--- config.mk ---
export PLATFORM = ihp-sg13g2
export DESIGN_NAME = rx_read_scheduler
export DESIGN_NICKNAME = d
export VERILOG_FILES = /design/src/rtl/rx_read_scheduler.sv
export SDC_FILE = /design/constraint.sdc
export NUM_CORES = 1
export LEC_CHECK = 0
export CAP_MARGIN = 25
export CELL_PAD_IN_SITES_DETAIL_PLACEMENT = 0
export CELL_PAD_IN_SITES_GLOBAL_PLACEMENT = 1
export CORE_MARGIN = 17
export CORE_UTILIZATION = 49
export CTS_CLUSTER_SIZE = 6
export DETAILED_ROUTE_END_ITERATION = 10
export DONT_BUFFER_PORTS = 1
export GPL_TIMING_DRIVEN = 0
export HOLD_SLACK_MARGIN = 0.15
export MAX_ROUTING_LAYER = Metal4
export PLACE_DENSITY_LB_ADDON = 0.25
export SYNTH_ARGS = -nofsm -noshare
export SYNTH_HDL_FRONTEND = slang
export SYNTH_SLANG_ARGS = --single-unit
--- constraint.sdc ---
create_clock -name clk -period 3.7 [get_ports clk]
set_input_delay 0 -clock clk [delete_from_list [all_inputs] [get_ports clk]]
set_output_delay 0 -clock clk [all_outputs]
set_load 0.01 [all_outputs]
--- src/rtl/rx_read_scheduler.sv ---
// -----------------------------------------------------------------------------
// rx_read_scheduler
//
// Credit-based scheduler between the TCP stack notification stream and the
// read-package request channel. A notification is accepted, evaluated, and
// only turned into a read request once the downstream payload buffer has
// room for the whole message (counted in 64-byte beats). A copy of the
// notification is forwarded as metadata to the merge stage together with the
// read request. Zero-length, oversize and (optionally) unaligned messages are
// dropped and counted.
//
// Ports:
//   clk, rst                       clock, asynchronous active-high reset
//   s_axis_notifications_*         88-bit notification in
//                                  [15:0] session, [31:16] length (bytes),
//                                  [87:32] opaque
//   m_axis_read_package_*          32-bit read request {length, session}
//   m_axis_meta_*                  88-bit copy of the notification
//   credit_ret                     one pulse per beat drained from the buffer
//   credits                        current free beats
//   drop_cnt                       dropped notifications, saturating
//   credit_err                     sticky; a return arrived while full
//   dbg_state                      FSM state (0 IDLE, 1 EVAL, 2 WAIT, 3 ISSUE)
//
// Handshake rule on every stream: a transfer happens on a rising clock edge
// where VALID and READY are both high. A source never lowers VALID and never
// changes TDATA until that transfer has happened.
// -----------------------------------------------------------------------------
module rx_read_scheduler #(
  parameter int BUF_BEATS  = 32,
  parameter int MAX_LEN    = 4096,
  parameter int ALIGN_ONLY = 1,
  parameter int CNT_W      = 32,
  localparam int CRW       = $clog2(BUF_BEATS + 1)
) (
  input  logic             clk,
  input  logic             rst,
  input  logic [87:0]      s_axis_notifications_TDATA,
  input  logic             s_axis_notifications_TVALID,
  output logic             s_axis_notifications_TREADY,
  output logic [31:0]      m_axis_read_package_TDATA,
  output logic             m_axis_read_package_TVALID,
  input  logic             m_axis_read_package_TREADY,
  output logic [87:0]      m_axis_meta_TDATA,
  output logic             m_axis_meta_TVALID,
  input  logic             m_axis_meta_TREADY,
  input  logic             credit_ret,
  output logic [CRW-1:0]   credits,
  output logic [CNT_W-1:0] drop_cnt,
  output logic             credit_err,
  output logic [1:0]       dbg_state
);

  typedef enum logic [1:0] {
    ST_IDLE  = 2'd0,
    ST_EVAL  = 2'd1,
    ST_WAIT  = 2'd2,
    ST_ISSUE = 2'd3
  } state_t;

  localparam logic [16:0]    MAX_LEN_L   = 17'(MAX_LEN);
  localparam logic [11:0]    BUF_BEATS_W = 12'(BUF_BEATS);
  localparam logic [CRW-1:0] BUF_BEATS_C = CRW'(BUF_BEATS);

  state_t           r_state;
  state_t           w_state_next;
  logic [87:0]      r_notif;
  logic [CRW-1:0]   r_beats;
  logic [CRW-1:0]   r_credits;
  logic [CRW-1:0]   w_credits_next;
  logic             r_credit_err;
  logic             w_credit_err_next;
  logic [CNT_W-1:0] r_drop_cnt;
  logic             r_tready;
  logic             w_tready_next;
  logic             r_rp_valid;
  logic             w_rp_valid_next;
  logic             r_meta_valid;
  logic             w_meta_valid_next;
  logic             w_load;
  logic             w_drop_inc;

  logic [15:0]      w_len;
  logic [10:0]      w_beats;
  logic             w_drop;
  logic             w_rp_hs;
  logic             w_meta_hs;

  // ---------------------------------------------------------------------------
  // Message evaluation from the latched notification
  // ---------------------------------------------------------------------------
  assign w_len   = r_notif[31:16];
  // 17-bit sum keeps (len + 63) exact for any 16-bit length.
  assign w_beats = 11'(({1'b0, w_len} + 17'd63) >> 6);

  assign w_drop = (w_len == 16'd0)
               || ({1'b0, w_len} > MAX_LEN_L)
               || ((ALIGN_ONLY != 0) && (w_len[5:0] != 6'd0))
               || ({1'b0, w_beats} > BUF_BEATS_W);

  assign w_rp_hs   = r_rp_valid   & m_axis_read_package_TREADY;
  assign w_meta_hs = r_meta_valid & m_axis_meta_TREADY;

  // ---------------------------------------------------------------------------
  // FSM state register
  // ---------------------------------------------------------------------------
  always_ff @(posedge clk or posedge rst) begin
    if (rst) begin
      r_state <= ST_IDLE;
    end else begin
      r_state <= w_state_next;
    end
  end

  // ---------------------------------------------------------------------------
  // FSM next state and next values of the registered handshake outputs
  // ---------------------------------------------------------------------------
  always_comb begin
    w_state_next      = r_state;
    w_rp_valid_next   = r_rp_valid;
    w_meta_valid_next = r_meta_valid;
    w_load            = 1'b0;
    w_drop_inc        = 1'b0;

    case (r_state)
      ST_IDLE: begin
        if (s_axis_notifications_TVALID && r_tready) begin
          w_load       = 1'b1;
          w_state_next = ST_EVAL;
        end
      end

      ST_EVAL: begin
        if (w_drop) begin
          w_drop_inc   = 1'b1;
          w_state_next = ST_IDLE;
        end else begin
          w_state_next = ST_WAIT;
        end
      end

      ST_WAIT: begin
        // Both VALIDs rise together on entry to ISSUE.
        if (r_credits >= r_beats) begin
          w_state_next      = ST_ISSUE;
          w_rp_valid_next   = 1'b1;
          w_meta_valid_next = 1'b1;
        end
      end

      ST_ISSUE: begin
        // Each channel retires independently; leave once neither is pending.
        if (w_rp_hs) begin
          w_rp_valid_next = 1'b0;
        end
        if (w_meta_hs) begin
          w_meta_valid_next = 1'b0;
        end
        if ((!r_rp_valid || w_rp_hs) && (!r_meta_valid || w_meta_hs)) begin
          w_state_next = ST_IDLE;
        end
      end

      default: begin
        w_state_next = ST_IDLE;
      end
    endcase

    // TREADY is registered, so it is derived from where the FSM is heading.
    w_tready_next = (w_state_next == ST_IDLE);
  end

  // ---------------------------------------------------------------------------
  // Credit accounting
  // ---------------------------------------------------------------------------
  always_comb begin
    w_credits_next    = r_credits;
    w_credit_err_next = r_credit_err;
    if (w_rp_hs) begin
      // beats >= 1 on any issued message, so adding a return cannot overflow.
      w_credits_next = r_credits - r_beats + {{(CRW-1){1'b0}}, credit_ret};
    end else if (credit_ret) begin
      if (r_credits == BUF_BEATS_C) begin
        w_credit_err_next = 1'b1;
      end else begin
        w_credits_next = r_credits + {{(CRW-1){1'b0}}, 1'b1};
      end
    end
  end

  // ---------------------------------------------------------------------------
  // Datapath and output registers
  // ---------------------------------------------------------------------------
  always_ff @(posedge clk or posedge rst) begin
    if (rst) begin
      r_notif      <= '0;
      r_beats      <= '0;
      r_credits    <= BUF_BEATS_C;
      r_credit_err <= 1'b0;
      r_drop_cnt   <= '0;
      r_tready     <= 1'b0;
      r_rp_valid   <= 1'b0;
      r_meta_valid <= 1'b0;
    end else begin
      r_tready     <= w_tready_next;
      r_rp_valid   <= w_rp_valid_next;
      r_meta_valid <= w_meta_valid_next;
      r_credits    <= w_credits_next;
      r_credit_err <= w_credit_err_next;
      if (w_load) begin
        r_notif <= s_axis_notifications_TDATA;
      end
      // Only meaningful when the message passes evaluation, where the beat
      // count is known to fit in the credit width.
      if (r_state == ST_EVAL) begin
        r_beats <= CRW'(w_beats);
      end
      if (w_drop_inc && (r_drop_cnt != {CNT_W{1'b1}})) begin
        r_drop_cnt <= r_drop_cnt + {{(CNT_W-1){1'b0}}, 1'b1};
      end
    end
  end

  assign s_axis_notifications_TREADY = r_tready;
  assign m_axis_read_package_TDATA   = r_notif[31:0];
  assign m_axis_read_package_TVALID  = r_rp_valid;
  assign m_axis_meta_TDATA           = r_notif;
  assign m_axis_meta_TVALID          = r_meta_valid;
  assign credits                     = r_credits;
  assign drop_cnt                    = r_drop_cnt;
  assign credit_err                  = r_credit_err;
  assign dbg_state                   = r_state;

endmodule

==> impl_metrics.xml, run 1 <==
<?xml version="1.0" encoding="UTF-8"?>
<metrics>
  <group name="status">
    <metric name="run_status" unit="">complete, but fails checks</metric>
    <metric name="violated_checks" unit="">max-fanout violations</metric>
  </group>
  <group name="floorplanning">
    <metric name="initial_core_util" unit="">0.509</metric>
    <metric name="design.core.area" unit="mm2">0.0224</metric>
    <metric name="number_of_rows_in_the_core_area" unit="">39</metric>
    <metric name="tapcell.inserted" unit="">0</metric>
    <metric name="die-area" unit="mm2">0.0348</metric>
    <metric name="die_wd" unit="um">186</metric>
    <metric name="die_height" unit="um">186</metric>
    <metric name="number_of_primary_i_o_pins" unit="">258</metric>
  </group>
  <group name="cts">
    <metric name="h-tree-depth" unit="">5</metric>
    <metric name="clk_path_buf_depth" unit="">3</metric>
    <metric name="cts.repair_timing.setup_buffer_count" unit="">0</metric>
    <metric name="worstSkewPairLatency" unit="ps">370</metric>
    <metric name="clock_sinks" unit="">138</metric>
    <metric name="cts_inserted_buffers" unit="">49</metric>
    <metric name="clk_pin_slew" unit="ps">30</metric>
    <metric name="cts_tree" unit="">built</metric>
    <metric name="clk_root_buffer_cell" unit="">sg13g2_buf_8</metric>
  </group>
  <group name="drt">
    <metric name="drt-wirelength-per-cell" unit="um">37.7</metric>
    <metric name="metal3_wirelength" unit="um">13000</metric>
    <metric name="drc" unit="">0</metric>
    <metric name="drt_first_iter_violations" unit="">305</metric>
    <metric name="detailroute.via_count" unit="">5069</metric>
    <metric name="detail_route.vias_per_cell" unit="">6.22</metric>
    <metric name="detail_route.wirelength.metal2" unit="um">16800</metric>
    <metric name="routed-wl-metal4" unit="um">895</metric>
    <metric name="drtAntennaViolNets" unit="">0</metric>
    <metric name="postRouteWirelength" unit="um">30800</metric>
    <metric name="firstDrtPassIters" unit="">4</metric>
  </group>
  <group name="worst_setup_path">
    <metric name="timing.critical_path.required" unit="ps">3950</metric>
    <metric name="crit_arrival" unit="ps">2540</metric>
    <metric name="path_cells" unit="">buf_1 -&gt; nor2_1 -&gt; nand3_1 -&gt; buf_1 -&gt; buf_1 -&gt; buf_1 -&gt; buf_1 -&gt; buf_1 -&gt; mux2_1 -&gt; dlygate4sd3_1</metric>
    <metric name="timing.critical_path.mode_cell" unit="">sg13g2_buf_1</metric>
    <metric name="timing.critical_path.fanout_max" unit="">8</metric>
    <metric name="slowest_delay" unit="ps">380</metric>
    <metric name="worstSetupEndpointType" unit="">register</metric>
    <metric name="crit_family" unit="">buffers and inverters</metric>
    <metric name="worstSetupPathType" unit="">register to register</metric>
    <metric name="cp_startpoint_kind" unit="">register</metric>
    <metric name="cp_slowest_cell" unit="">sg13g2_dlygate4sd3_1</metric>
    <metric name="reg2reg_slack" unit="ps">1410</metric>
    <metric name="crit_buf_inv" unit="">7</metric>
  </group>
  <group name="synth">
    <metric name="synth_area_leaders" unit="">sg13g2_dfrbpq_1 (59%), sg13g2_mux2_1 (14%), sg13g2_xnor2_1 (3.8%)</metric>
    <metric name="avgSynthCellArea" unit="um2">21.1</metric>
    <metric name="synth-seq-cells" unit="">138</metric>
    <metric name="synthTopCellsByCount" unit="">sg13g2_dfrbpq_1 (138), sg13g2_mux2_1 (90), sg13g2_buf_1 (54)</metric>
    <metric name="yosys_warnings" unit="">1</metric>
    <metric name="synth-seq-area-share" unit="">0.594</metric>
    <metric name="netlist-cell-type-count" unit="">31</metric>
    <metric name="synthFlopType" unit="">sg13g2_dfrbpq_1</metric>
    <metric name="postSynthCellCount" unit="">540</metric>
    <metric name="post-synth-top-area-cell" unit="">sg13g2_dfrbpq_1</metric>
    <metric name="synthesis.nets" unit="">634</metric>
    <metric name="synth_area" unit="mm2">0.0114</metric>
    <metric name="yosysMostFrequentCell" unit="">sg13g2_dfrbpq_1</metric>
    <metric name="post-synth-top-area-fraction" unit="">0.594</metric>
  </group>
  <group name="power">
    <metric name="cellPowerDensity" unit="mW/mm2">457</metric>
    <metric name="sw_frac_of_total" unit="">0.256</metric>
    <metric name="switchingPower" unit="W">0.00189</metric>
    <metric name="power_leakage" unit="nW">574</metric>
    <metric name="comb_power_share" unit="">0.286</metric>
    <metric name="power.clock.fraction" unit="">0.251</metric>
    <metric name="share_seq_of_total_power" unit="">0.463</metric>
    <metric name="max-vdd-ir-drop" unit="mV">5.09</metric>
    <metric name="internal_power" unit="W">0.00548</metric>
  </group>
  <group name="sta">
    <metric name="timing.final.crit_share" unit="">0.620</metric>
    <metric name="pins_over_their_fanout_limit" unit="">1</metric>
    <metric name="rsz_0062_raised_after_global_routing" unit="">false</metric>
    <metric name="final_critical_path_setup_slack" unit="ps">1410</metric>
    <metric name="finClkSkew" unit="ps">5.55</metric>
    <metric name="finalHoldViolCount" unit="">0</metric>
    <metric name="final-setup-viol-count" unit="">0</metric>
    <metric name="totalNegativeSetupSlack" unit="ps">0</metric>
    <metric name="max_slew_margin" unit="">0.866</metric>
    <metric name="timing_max_transition_violations_final" unit="">0</metric>
    <metric name="fmaxAchievable" unit="MHz">436</metric>
    <metric name="worst_slew_pin_slew" unit="ps">337</metric>
    <metric name="finalWorstPathRequiredPeriod" unit="ps">2290</metric>
  </group>
  <group name="layout">
    <metric name="area_growth_syn_to_layout" unit="%">41.5</metric>
    <metric name="layout.nets" unit="">901</metric>
    <metric name="drive_gt1_frac" unit="">0.0798</metric>
    <metric name="fin_util" unit="">0.720</metric>
    <metric name="layout.cell_area.non_filler" unit="mm2">0.0161</metric>
    <metric name="diodes" unit="">0</metric>
  </group>
  <group name="global_routing">
    <metric name="grt_max_degree" unit="">17</metric>
    <metric name="grt_pass1_vias" unit="">4914</metric>
    <metric name="grtUsageTotal" unit="">0.145</metric>
    <metric name="antenna_found_initial" unit="">0</metric>
    <metric name="wire_length_of_the_first_global_routing_pass" unit="um">40100</metric>
    <metric name="grt.overflow.total" unit="">0</metric>
  </group>
  <group name="place">
    <metric name="portBuffers" unit="">0</metric>
    <metric name="dp_slack" unit="ps">1840</metric>
    <metric name="placedInstanceArea" unit="mm2">0.0117</metric>
    <metric name="dp_hpwl" unit="um">18400</metric>
    <metric name="place_congestion" unit="">0.784</metric>
  </group>
  <group name="run">
    <metric name="drv.max_cap_violation_count" unit="">0</metric>
  </group>
  <group name="hold_path">
    <metric name="hold_path.class" unit="">input port to register</metric>
  </group>
</metrics>
layout make-up:
cell class	instances	area, um2
clock inverters	10	54.4
fillers	831	6250
clock buffers	49	1500
multi-input cells	322	4050
plain buffers	61	475
inverters	19	103
repair buffers	216	3160
flip-flops and latches	138	6760
per-layer routing:
layer	up-vias	global-route usage	share of wire
Metal3	129	0.166	0.42
Metal5	-	-	0
Metal4	0	0.00206	0.029
Metal2	2469	0.262	0.55
Metal1	2471	-	-
registers in the layout (all words and copies together) (netlist names):
name and cells:
m_axis_meta_TDATA 88, drop_cnt 32, credits 6, r_beats 6
dbg_state 2, credit_err 1, m_axis_meta_TVALID 1, m_axis_read_package_TVALID 1
s_axis_notifications_TREADY 1
final timing paths:
path / start / endpoint / cells past startpoint
hold / removal: s_axis_notifications_TDATA[28] / m_axis_meta_TDATA[28] / 2
max in group asynchronous: rst / m_axis_meta_TDATA[5] / 6
setup reg to reg: dbg_state[0] / m_axis_meta_TDATA[6] / 10
hold reg to reg: credit_err / credit_err / 2
min in group asynchronous: rst / m_axis_meta_TDATA[39] / 4
setup / recovery: dbg_state[0] / m_axis_meta_TDATA[6] / 10
what timing repair did:
| item | 4_1_cts | 5_1_grt |
|---|---|---|
| gates resized for setup | 0 | 0 |
| hold buffers | 128 | 48 |
| hold endpoints to repair | 110 | 42 |
cells in the final DEF (no fill, tap or decap), types with 2 or more instances in the layout:
| cell | synthesis | routed |
|---|---|---|
| sg13g2_dlygate4sd3_1 | 0 | 176 |
| sg13g2_nor4_1 | 5 | 5 |
| sg13g2_or2_1 | 6 | 6 |
| sg13g2_inv_1 | 19 | 29 |
| sg13g2_nor4_2 | 4 | 4 |
| sg13g2_and3_1 | 3 | 3 |
| sg13g2_a21o_1 | 6 | 6 |
| sg13g2_nand3_1 | 23 | 23 |
| sg13g2_nand4_1 | 11 | 11 |
| sg13g2_buf_2 | 5 | 5 |
| sg13g2_and2_1 | 6 | 6 |
| sg13g2_a221oi_1 | 2 | 2 |
| sg13g2_a21oi_1 | 11 | 11 |
| sg13g2_dfrbpq_1 | 138 | 138 |
| sg13g2_mux2_1 | 90 | 90 |
| sg13g2_buf_16 | 0 | 16 |
| sg13g2_buf_8 | 1 | 34 |
| sg13g2_nor3_2 | 3 | 3 |
| sg13g2_xnor2_1 | 30 | 30 |
| sg13g2_nand2_1 | 37 | 37 |
| sg13g2_a22oi_1 | 2 | 2 |
| sg13g2_o21ai_1 | 19 | 19 |
| sg13g2_xor2_1 | 15 | 15 |
| sg13g2_nor2b_1 | 8 | 8 |
| sg13g2_buf_1 | 54 | 94 |
| sg13g2_nor3_1 | 5 | 5 |
| sg13g2_nor2_1 | 20 | 20 |
| sg13g2_nand2b_1 | 12 | 12 |
power groups by stage:
| stage | logic, W | registers, W | clock network (W) |
|---|---|---|---|
| after floorplan | 0.00108 | 0.00320 | 0 |
| after detailed placement | 0.00130 | 0.00337 | 0 |
| after global routing | 0.00225 | 0.00347 | 0.00193 |
| after CTS | 0.00180 | 0.00338 | 0.00184 |
| final | 0.00211 | 0.00341 | 0.00185 |
| after global placement | 0.00123 | 0.00340 | 0 |
metrics by stage:
stage,hold slack (ps),cells,power (W)
finish,160,815,0.00736
global route,147,815,0.00764
global placement,132,540,0.00464
detailed placement,132,579,0.00468
floorplan,131,540,0.00429
CTS,-248,766,0.00701
kinds of logic after synthesis:
group | share of synthesized area
mux | 0.143
flops | 0.594
simple gates | 0.120
compound gates | 0.0351
buf+inv | 0.0508
xor+xnor | 0.0574
(Power assumes the default switching activity.)
==> run 2: changes to the inputs <==
ABC_AREA = 1   (was not set)
CORE_UTILIZATION = 44   (was 49)
clock period = 2.1 ns   (was 3.7 ns; I/O delays follow)
==> run 2 against run 1 <==
Effect of this change: the flow still finishes with violations (max-fanout violations); die area up 9.2%; utilization shrank 7.9 points; largest cell class unchanged; sequential share of layout area decreased by 0.49 points; sequential power rose by 62%; register-to-register slack worse by 1300 ps.
==> impl_metrics.xml, run 2 <==
<?xml version="1.0" encoding="UTF-8"?>
<metrics>
  <group name="synth">
    <metric name="yosys_warnings" unit="">1</metric>
    <metric name="synthTopCellsByCount" unit="">sg13g2_dfrbpq_1 (138), sg13g2_mux2_1 (80), sg13g2_nor2_1 (66)</metric>
    <metric name="postSynthCellCount" unit="">594</metric>
    <metric name="synth_area_leaders" unit="">sg13g2_dfrbpq_1 (59%), sg13g2_mux2_1 (13%), sg13g2_nor2_1 (4.2%)</metric>
    <metric name="synth_area" unit="mm2">0.0114</metric>
    <metric name="netlist-cell-type-count" unit="">26</metric>
    <metric name="synthFlopType" unit="">sg13g2_dfrbpq_1</metric>
    <metric name="post-synth-top-area-cell" unit="">sg13g2_dfrbpq_1</metric>
    <metric name="post-synth-top-area-fraction" unit="">0.594</metric>
    <metric name="synth-seq-cells" unit="">138</metric>
    <metric name="synthesis.nets" unit="">688</metric>
    <metric name="avgSynthCellArea" unit="um2">19.2</metric>
    <metric name="yosysMostFrequentCell" unit="">sg13g2_dfrbpq_1</metric>
    <metric name="synth-seq-area-share" unit="">0.594</metric>
  </group>
  <group name="sta">
    <metric name="fmaxAchievable" unit="MHz">514</metric>
    <metric name="finClkSkew" unit="ps">7.00</metric>
    <metric name="final-setup-viol-count" unit="">0</metric>
    <metric name="worst_slew_pin_slew" unit="ps">304</metric>
    <metric name="timing_max_transition_violations_final" unit="">0</metric>
    <metric name="timing.final.crit_share" unit="">0.926</metric>
    <metric name="final_critical_path_setup_slack" unit="ps">156</metric>
    <metric name="pins_over_their_fanout_limit" unit="">1</metric>
    <metric name="finalWorstPathRequiredPeriod" unit="ps">1940</metric>
    <metric name="finalHoldViolCount" unit="">0</metric>
    <metric name="max_slew_margin" unit="">0.879</metric>
  </group>
  <group name="hold_path">
    <metric name="hp-start" unit="">s_axis_notifications_TDATA[30]</metric>
    <metric name="hold_path.class" unit="">input port to register</metric>
    <metric name="whs_path_depth" unit="">3</metric>
    <metric name="hold_path_end" unit="">m_axis_meta_TDATA[30]</metric>
  </group>
  <group name="drt">
    <metric name="drc" unit="">0</metric>
    <metric name="firstDrtPassIters" unit="">4</metric>
    <metric name="postRouteWirelength" unit="um">30100</metric>
    <metric name="detail_route.vias_per_cell" unit="">5.91</metric>
    <metric name="drt-wirelength-per-cell" unit="um">34.0</metric>
    <metric name="drt_first_iter_violations" unit="">268</metric>
    <metric name="detailroute.via_count" unit="">5234</metric>
    <metric name="drtAntennaViolNets" unit="">0</metric>
  </group>
  <group name="worst_setup_path">
    <metric name="reg2reg_slack" unit="ps">160</metric>
    <metric name="timing.critical_path.required" unit="ps">2340</metric>
    <metric name="critical_r2r_launch" unit="">dbg_state[0]</metric>
    <metric name="worstSetupEndpointType" unit="">register</metric>
    <metric name="timing.critical_path.fanout_max" unit="">8</metric>
    <metric name="r2r_cells" unit="">8</metric>
    <metric name="worst_r2r_endpoint" unit="">m_axis_meta_TDATA[79]</metric>
    <metric name="cp_startpoint_kind" unit="">register</metric>
    <metric name="crit_arrival" unit="ps">2190</metric>
    <metric name="worstSetupPathType" unit="">register to register</metric>
  </group>
  <group name="layout">
    <metric name="commonest_cells_after_routing_fill_and_taps_aside" unit="">sg13g2_dlygate4sd3_1 (181), sg13g2_dfrbpq_1 (134), sg13g2_buf_1 (93)</metric>
    <metric name="fin_util" unit="">0.641</metric>
    <metric name="number_of_standard_cells_in_the_layout_taps_in_and_fillers_out" unit="">886</metric>
    <metric name="layout.cell_area.non_filler" unit="mm2">0.0163</metric>
    <metric name="final_common_cell" unit="">sg13g2_dlygate4sd3_1</metric>
    <metric name="layout.nets" unit="">972</metric>
    <metric name="diodes" unit="">0</metric>
    <metric name="area_growth_syn_to_layout" unit="%">43.4</metric>
    <metric name="largest_register_ff_count" unit="">88</metric>
    <metric name="drive_gt1_frac" unit="">0.0869</metric>
  </group>
  <group name="floorplanning">
    <metric name="die_height" unit="um">195</metric>
    <metric name="die_wd" unit="um">195</metric>
    <metric name="tapcell.inserted" unit="">0</metric>
    <metric name="initial_core_util" unit="">0.447</metric>
    <metric name="die-area" unit="mm2">0.0380</metric>
    <metric name="design.core.area" unit="mm2">0.0255</metric>
    <metric name="number_of_primary_i_o_pins" unit="">258</metric>
    <metric name="number_of_rows_in_the_core_area" unit="">42</metric>
  </group>
  <group name="status">
    <metric name="violated_checks" unit="">max-fanout violations</metric>
    <metric name="run_status" unit="">complete, but fails checks</metric>
  </group>
  <group name="run">
    <metric name="drv.max_cap_violation_count" unit="">0</metric>
  </group>
  <group name="global_routing">
    <metric name="grt_pass1_vias" unit="">5395</metric>
    <metric name="grt_max_degree" unit="">17</metric>
    <metric name="wire_length_of_the_first_global_routing_pass" unit="um">42900</metric>
    <metric name="grt.overflow.total" unit="">0</metric>
    <metric name="grtUsageTotal" unit="">0.139</metric>
    <metric name="antenna_found_initial" unit="">0</metric>
  </group>
  <group name="place">
    <metric name="place_congestion" unit="">0.772</metric>
    <metric name="dp_hpwl" unit="um">19300</metric>
    <metric name="placedInstanceArea" unit="mm2">0.0117</metric>
    <metric name="cell_count_after_placement" unit="">632</metric>
    <metric name="portBuffers" unit="">0</metric>
    <metric name="dp_slack" unit="ps">-242</metric>
  </group>
  <group name="cts">
    <metric name="cts_inserted_buffers" unit="">49</metric>
    <metric name="cts_tree" unit="">built</metric>
    <metric name="h-tree-depth" unit="">5</metric>
    <metric name="clock_sinks" unit="">138</metric>
    <metric name="clk_root_buffer_cell" unit="">sg13g2_buf_8</metric>
    <metric name="clk_path_buf_depth" unit="">3</metric>
    <metric name="clk_pin_slew" unit="ps">30</metric>
    <metric name="worstSkewPairLatency" unit="ps">370</metric>
  </group>
  <group name="power">
    <metric name="max-vdd-ir-drop" unit="mV">9.77</metric>
    <metric name="total_power" unit="W">0.0114</metric>
    <metric name="cellPowerDensity" unit="mW/mm2">696</metric>
    <metric name="power_leakage" unit="nW">740</metric>
  </group>
</metrics>
==> run 2: timing repair <==
action                     CTS  global route
hold endpoints to repair   118            41
resized for setup            2             9
pin swaps                    3             7
setup buffers                5             9
hold buffers               141            40
setup endpoints to repair   17            26
==> run 2: final cells by class <==
type                       instances  area [um2]
multi-input combinational        347        3930
timing repair buffer             233        3360
clock inverter                    10        54.4
clock buffer                      49        1500
inverter                          62         347
buffer                            47         359
sequential                       138        6770
fill                            1129        9140
==> run 2: critical path, cell delays in order (launching register included) <==
cell	delay, ps
sg13g2_dfrbpq_1	250
sg13g2_inv_1	70
sg13g2_nand4_1	50
sg13g2_buf_1	120
sg13g2_buf_1	230
sg13g2_buf_1	170
sg13g2_buf_1	290
sg13g2_mux2_1	240
sg13g2_dlygate4sd3_1	410
==> run 2: worst max-delay path by stage <==
| stage | start | depth (start not counted) | slack (ps) | endpoint |
|---|---|---|---|---|
| 6_report | dbg_state[0] | 8 | 160 | m_axis_meta_TDATA[79] |
| 4_1_cts | drop_cnt[0] | 14 | 30 | drop_cnt[2] |
| 5_1_grt | m_axis_meta_TDATA[17] | 18 | -50 | drop_cnt[13] |
| 3_3_place_gp | drop_cnt[0] | 14 | 40 | drop_cnt[21] |
| 3_5_place_dp | drop_cnt[0] | 14 | -240 | drop_cnt[2] |
| 2_1_floorplan | drop_cnt[0] | 13 | 370 | drop_cnt[11] |
==> run 2: routing by layer <==
layer	vias up	share of wire	wire length, um	GRT usage
Metal1	2611	-	-	-
Metal2	2530	0.55	16700	0.257
Metal3	93	0.43	12800	0.154
Metal4	0	0.021	627	0.00128
Metal5	-	0	0	-
==> run 2: power breakdown <==
group	internal [W]	switching, W	total (W)
combinational	0.00153	0.00103	0.00256
clock	0.00227	0.000998	0.00327
sequential	0.00474	0.000792	0.00553
total	0.00854	0.00282	0.0114
==> run 2: cells by family after synthesis <==
family	Yosys count	synth area share
compound gates	48	0.0394
xor+xnor	32	0.0408
buf+inv	109	0.0617
flops	138	0.594
mux	80	0.128
simple gates	187	0.136
==> run 2: per-stage QoR <==
step	hold slack, ps	setup TNS (ps)
floorplan	111	0
global placement	119	0
detailed placement	119	-2640
CTS	-250	0
global route	151	-295
finish	154	0
==> run 3: changes to the inputs <==
CTS_BUF_LIST = sg13g2_buf_16   (was not set)
==> run 3 against run 2 <==
Effect of this change: the run still ends with max-fanout violations unresolved; sequential cell count stayed put; die area unchanged; first-iteration DRC count down 24%; largest power group unchanged.
==> impl_metrics.xml, run 3 (same netlist as run 2, synthesis figures left out) <==
<?xml version="1.0" encoding="UTF-8"?>
<metrics>
  <group name="floorplanning">
    <metric name="die_wd" unit="um">195</metric>
    <metric name="number_of_rows_in_the_core_area" unit="">42</metric>
    <metric name="die-area" unit="mm2">0.0380</metric>
    <metric name="initial_core_util" unit="">0.447</metric>
    <metric name="die_height" unit="um">195</metric>
    <metric name="number_of_primary_i_o_pins" unit="">258</metric>
    <metric name="tapcell.inserted" unit="">0</metric>
    <metric name="design.core.area" unit="mm2">0.0255</metric>
  </group>
  <group name="layout">
    <metric name="fillerInstances" unit="">1145</metric>
    <metric name="largest_register_ff_count" unit="">88</metric>
    <metric name="diodes" unit="">0</metric>
    <metric name="area_growth_syn_to_layout" unit="%">37.6</metric>
    <metric name="final_common_cell" unit="">sg13g2_dfrbpq_1</metric>
    <metric name="number_of_standard_cells_in_the_layout_taps_in_and_fillers_out" unit="">802</metric>
    <metric name="drive_gt1_frac" unit="">0.0998</metric>
    <metric name="layout.nets" unit="">888</metric>
    <metric name="commonest_cells_after_routing_fill_and_taps_aside" unit="">sg13g2_dfrbpq_1 (130), sg13g2_dlygate4sd3_1 (96), sg13g2_buf_1 (94)</metric>
  </group>
  <group name="sta">
    <metric name="timing.final.crit_share" unit="">0.926</metric>
    <metric name="pins_over_their_fanout_limit" unit="">1</metric>
    <metric name="fmaxAchievable" unit="MHz">515</metric>
    <metric name="max_slew_margin" unit="">0.890</metric>
    <metric name="worst_slew_pin_slew" unit="ps">277</metric>
    <metric name="finalWorstPathRequiredPeriod" unit="ps">1940</metric>
    <metric name="finClkSkew" unit="ps">4.45</metric>
    <metric name="timing_max_transition_violations_final" unit="">0</metric>
    <metric name="final_critical_path_setup_slack" unit="ps">156</metric>
    <metric name="finalHoldViolCount" unit="">0</metric>
    <metric name="final-setup-viol-count" unit="">0</metric>
  </group>
  <group name="cts">
    <metric name="cts_tree" unit="">built</metric>
    <metric name="clock_sinks" unit="">138</metric>
    <metric name="clk_path_buf_depth" unit="">3</metric>
    <metric name="clk_pin_slew" unit="ps">20</metric>
    <metric name="worstSkewPairLatency" unit="ps">280</metric>
    <metric name="clk_root_buffer_cell" unit="">sg13g2_buf_16</metric>
    <metric name="cts_inserted_buffers" unit="">49</metric>
    <metric name="h-tree-depth" unit="">5</metric>
  </group>
  <group name="status">
    <metric name="run_status" unit="">complete, but fails checks</metric>
    <metric name="violated_checks" unit="">max-fanout violations</metric>
  </group>
  <group name="worst_setup_path">
    <metric name="slowest_delay" unit="ps">220</metric>
    <metric name="crit_arrival" unit="ps">2100</metric>
    <metric name="worstSetupEndpointType" unit="">register</metric>
    <metric name="crit_family" unit="">simple AND/OR/NAND/NOR gates</metric>
    <metric name="cp_slowest_cell" unit="">sg13g2_dfrbpq_2</metric>
    <metric name="timing.critical_path.fanout_max" unit="">8</metric>
    <metric name="timing.critical_path.mode_cell" unit="">sg13g2_nor3_2</metric>
    <metric name="cp_startpoint_kind" unit="">register</metric>
    <metric name="worstSetupPathType" unit="">register to register</metric>
    <metric name="timing.critical_path.required" unit="ps">2260</metric>
    <metric name="crit_buf_inv" unit="">2</metric>
    <metric name="path_cells" unit="">nand2_2 -&gt; nor3_2 -&gt; nand4_1 -&gt; nor3_2 -&gt; nand4_1 -&gt; nor3_2 -&gt; nand3_1 -&gt; nor3_2 -&gt; nand2b_2 -&gt; nand2_2 -&gt; buf_8 -&gt; buf_2 -&gt; nor2_1 -&gt; xnor2_1</metric>
  </group>
  <group name="power">
    <metric name="power_leakage" unit="nW">778</metric>
    <metric name="cellPowerDensity" unit="mW/mm2">757</metric>
    <metric name="max-vdd-ir-drop" unit="mV">8.00</metric>
  </group>
  <group name="place">
    <metric name="dp_slack" unit="ps">-242</metric>
    <metric name="place_congestion" unit="">0.772</metric>
    <metric name="portBuffers" unit="">0</metric>
    <metric name="dp_hpwl" unit="um">19300</metric>
    <metric name="cell_count_after_placement" unit="">632</metric>
  </group>
  <group name="global_routing">
    <metric name="grt_max_degree" unit="">17</metric>
    <metric name="grt.overflow.total" unit="">0</metric>
    <metric name="wire_length_of_the_first_global_routing_pass" unit="um">40700</metric>
    <metric name="antenna_found_initial" unit="">0</metric>
    <metric name="grt_pass1_vias" unit="">5129</metric>
    <metric name="grtUsageTotal" unit="">0.132</metric>
  </group>
  <group name="drt">
    <metric name="drtAntennaViolNets" unit="">0</metric>
    <metric name="firstDrtPassIters" unit="">4</metric>
    <metric name="drt_first_iter_violations" unit="">204</metric>
    <metric name="detail_route.vias_per_cell" unit="">5.99</metric>
    <metric name="drt-wirelength-per-cell" unit="um">33.7</metric>
    <metric name="detailroute.via_count" unit="">4806</metric>
    <metric name="drc" unit="">0</metric>
    <metric name="postRouteWirelength" unit="um">27000</metric>
  </group>
  <group name="run">
    <metric name="drv.max_cap_violation_count" unit="">0</metric>
  </group>
  <group name="hold_path">
    <metric name="hold_path.class" unit="">input port to register</metric>
  </group>
</metrics>
## run 3: cell types whose count changed in the layout (fill, tap and decap cells not counted)
cell | before | now
sg13g2_buf_1 | 93 | 94
sg13g2_buf_16 | 16 | 49
sg13g2_buf_8 | 34 | 1
sg13g2_dfrbpq_1 | 134 | 130
sg13g2_dfrbpq_2 | 4 | 8
sg13g2_dlygate4sd3_1 | 181 | 96
sg13g2_nand2_1 | 54 | 55
sg13g2_nand2_2 | 3 | 2
## run 3: cell type report
type | instances | area [um2] | area share
Buffer | 47 | 359 | 0.0229
Multi-Input combinational cell | 347 | 3920 | 0.251
Inverter | 62 | 347 | 0.0221
Timing Repair Buffer | 149 | 1980 | 0.126
Clock inverter | 10 | 54.4 | 0.00348
Sequential cell | 138 | 6770 | 0.433
Clock buffer | 49 | 2220 | 0.142
## run 3: where the power goes
part,switching [W],internal (W)
clock network,0.00116,0.00339
logic,0.000892,0.000910
registers,0.000754,0.00475
## run 3: worst min-delay path: cells and delay by family
kind,cells,cell delay (ps)
buf+inv,1,350
compound gates,1,30
simple gates,1,40
## run 3: path summary, 6_finish.rpt
| kind | startpoint | to | slack, ps | depth (start not counted) |
|---|---|---|---|---|
| worst min-delay path | s_axis_notifications_TDATA[23] | m_axis_meta_TDATA[23] | 200 | 3 |
| max in group asynchronous | rst | m_axis_meta_TDATA[14] | 800 | 7 |
| worst min register to register | drop_cnt[3] | drop_cnt[3] | 310 | 1 |
| min in group asynchronous | rst | drop_cnt[17] | 410 | 3 |
| worst max register to register | drop_cnt[0] | drop_cnt[2] | 160 | 14 |
| worst max-delay path | drop_cnt[0] | drop_cnt[2] | 160 | 14 |
## run 3: what timing repair did
item                                    CTS  global route
endpoints found under the setup margin   17            26
hold buffers                             96             0
gates cloned                              0             0
pin swaps                                 3             7
resized for setup                         2            12
setup buffers                             5            10
hold endpoints to repair                109             0
## run 3: stage by stage
step | instance area (um2) | hold slack, ps | setup TNS (ps) | utilization | power, W
6_report | 15700 | 199 | 0 | 0.615 | 0.0119
3_5_place_dp | 11700 | 119 | -2640 | 0.458 | 0.00713
2_1_floorplan | 11400 | 111 | 0 | - | 0.00658
5_1_grt | 15700 | 169 | -68.7 | 0.615 | 0.0123
3_3_place_gp | 11400 | 119 | 0 | 0.447 | 0.00707
4_1_cts | 15500 | 182 | 0 | 0.611 | 0.0118
## run 3: routing by layer
layer   GRT usage  wire [um]  up-vias
Metal5          -          0        -
Metal4   0.000465        253        0
Metal3      0.149      11800       52
Metal2      0.241      15000     2318
Metal1          -          -     2436
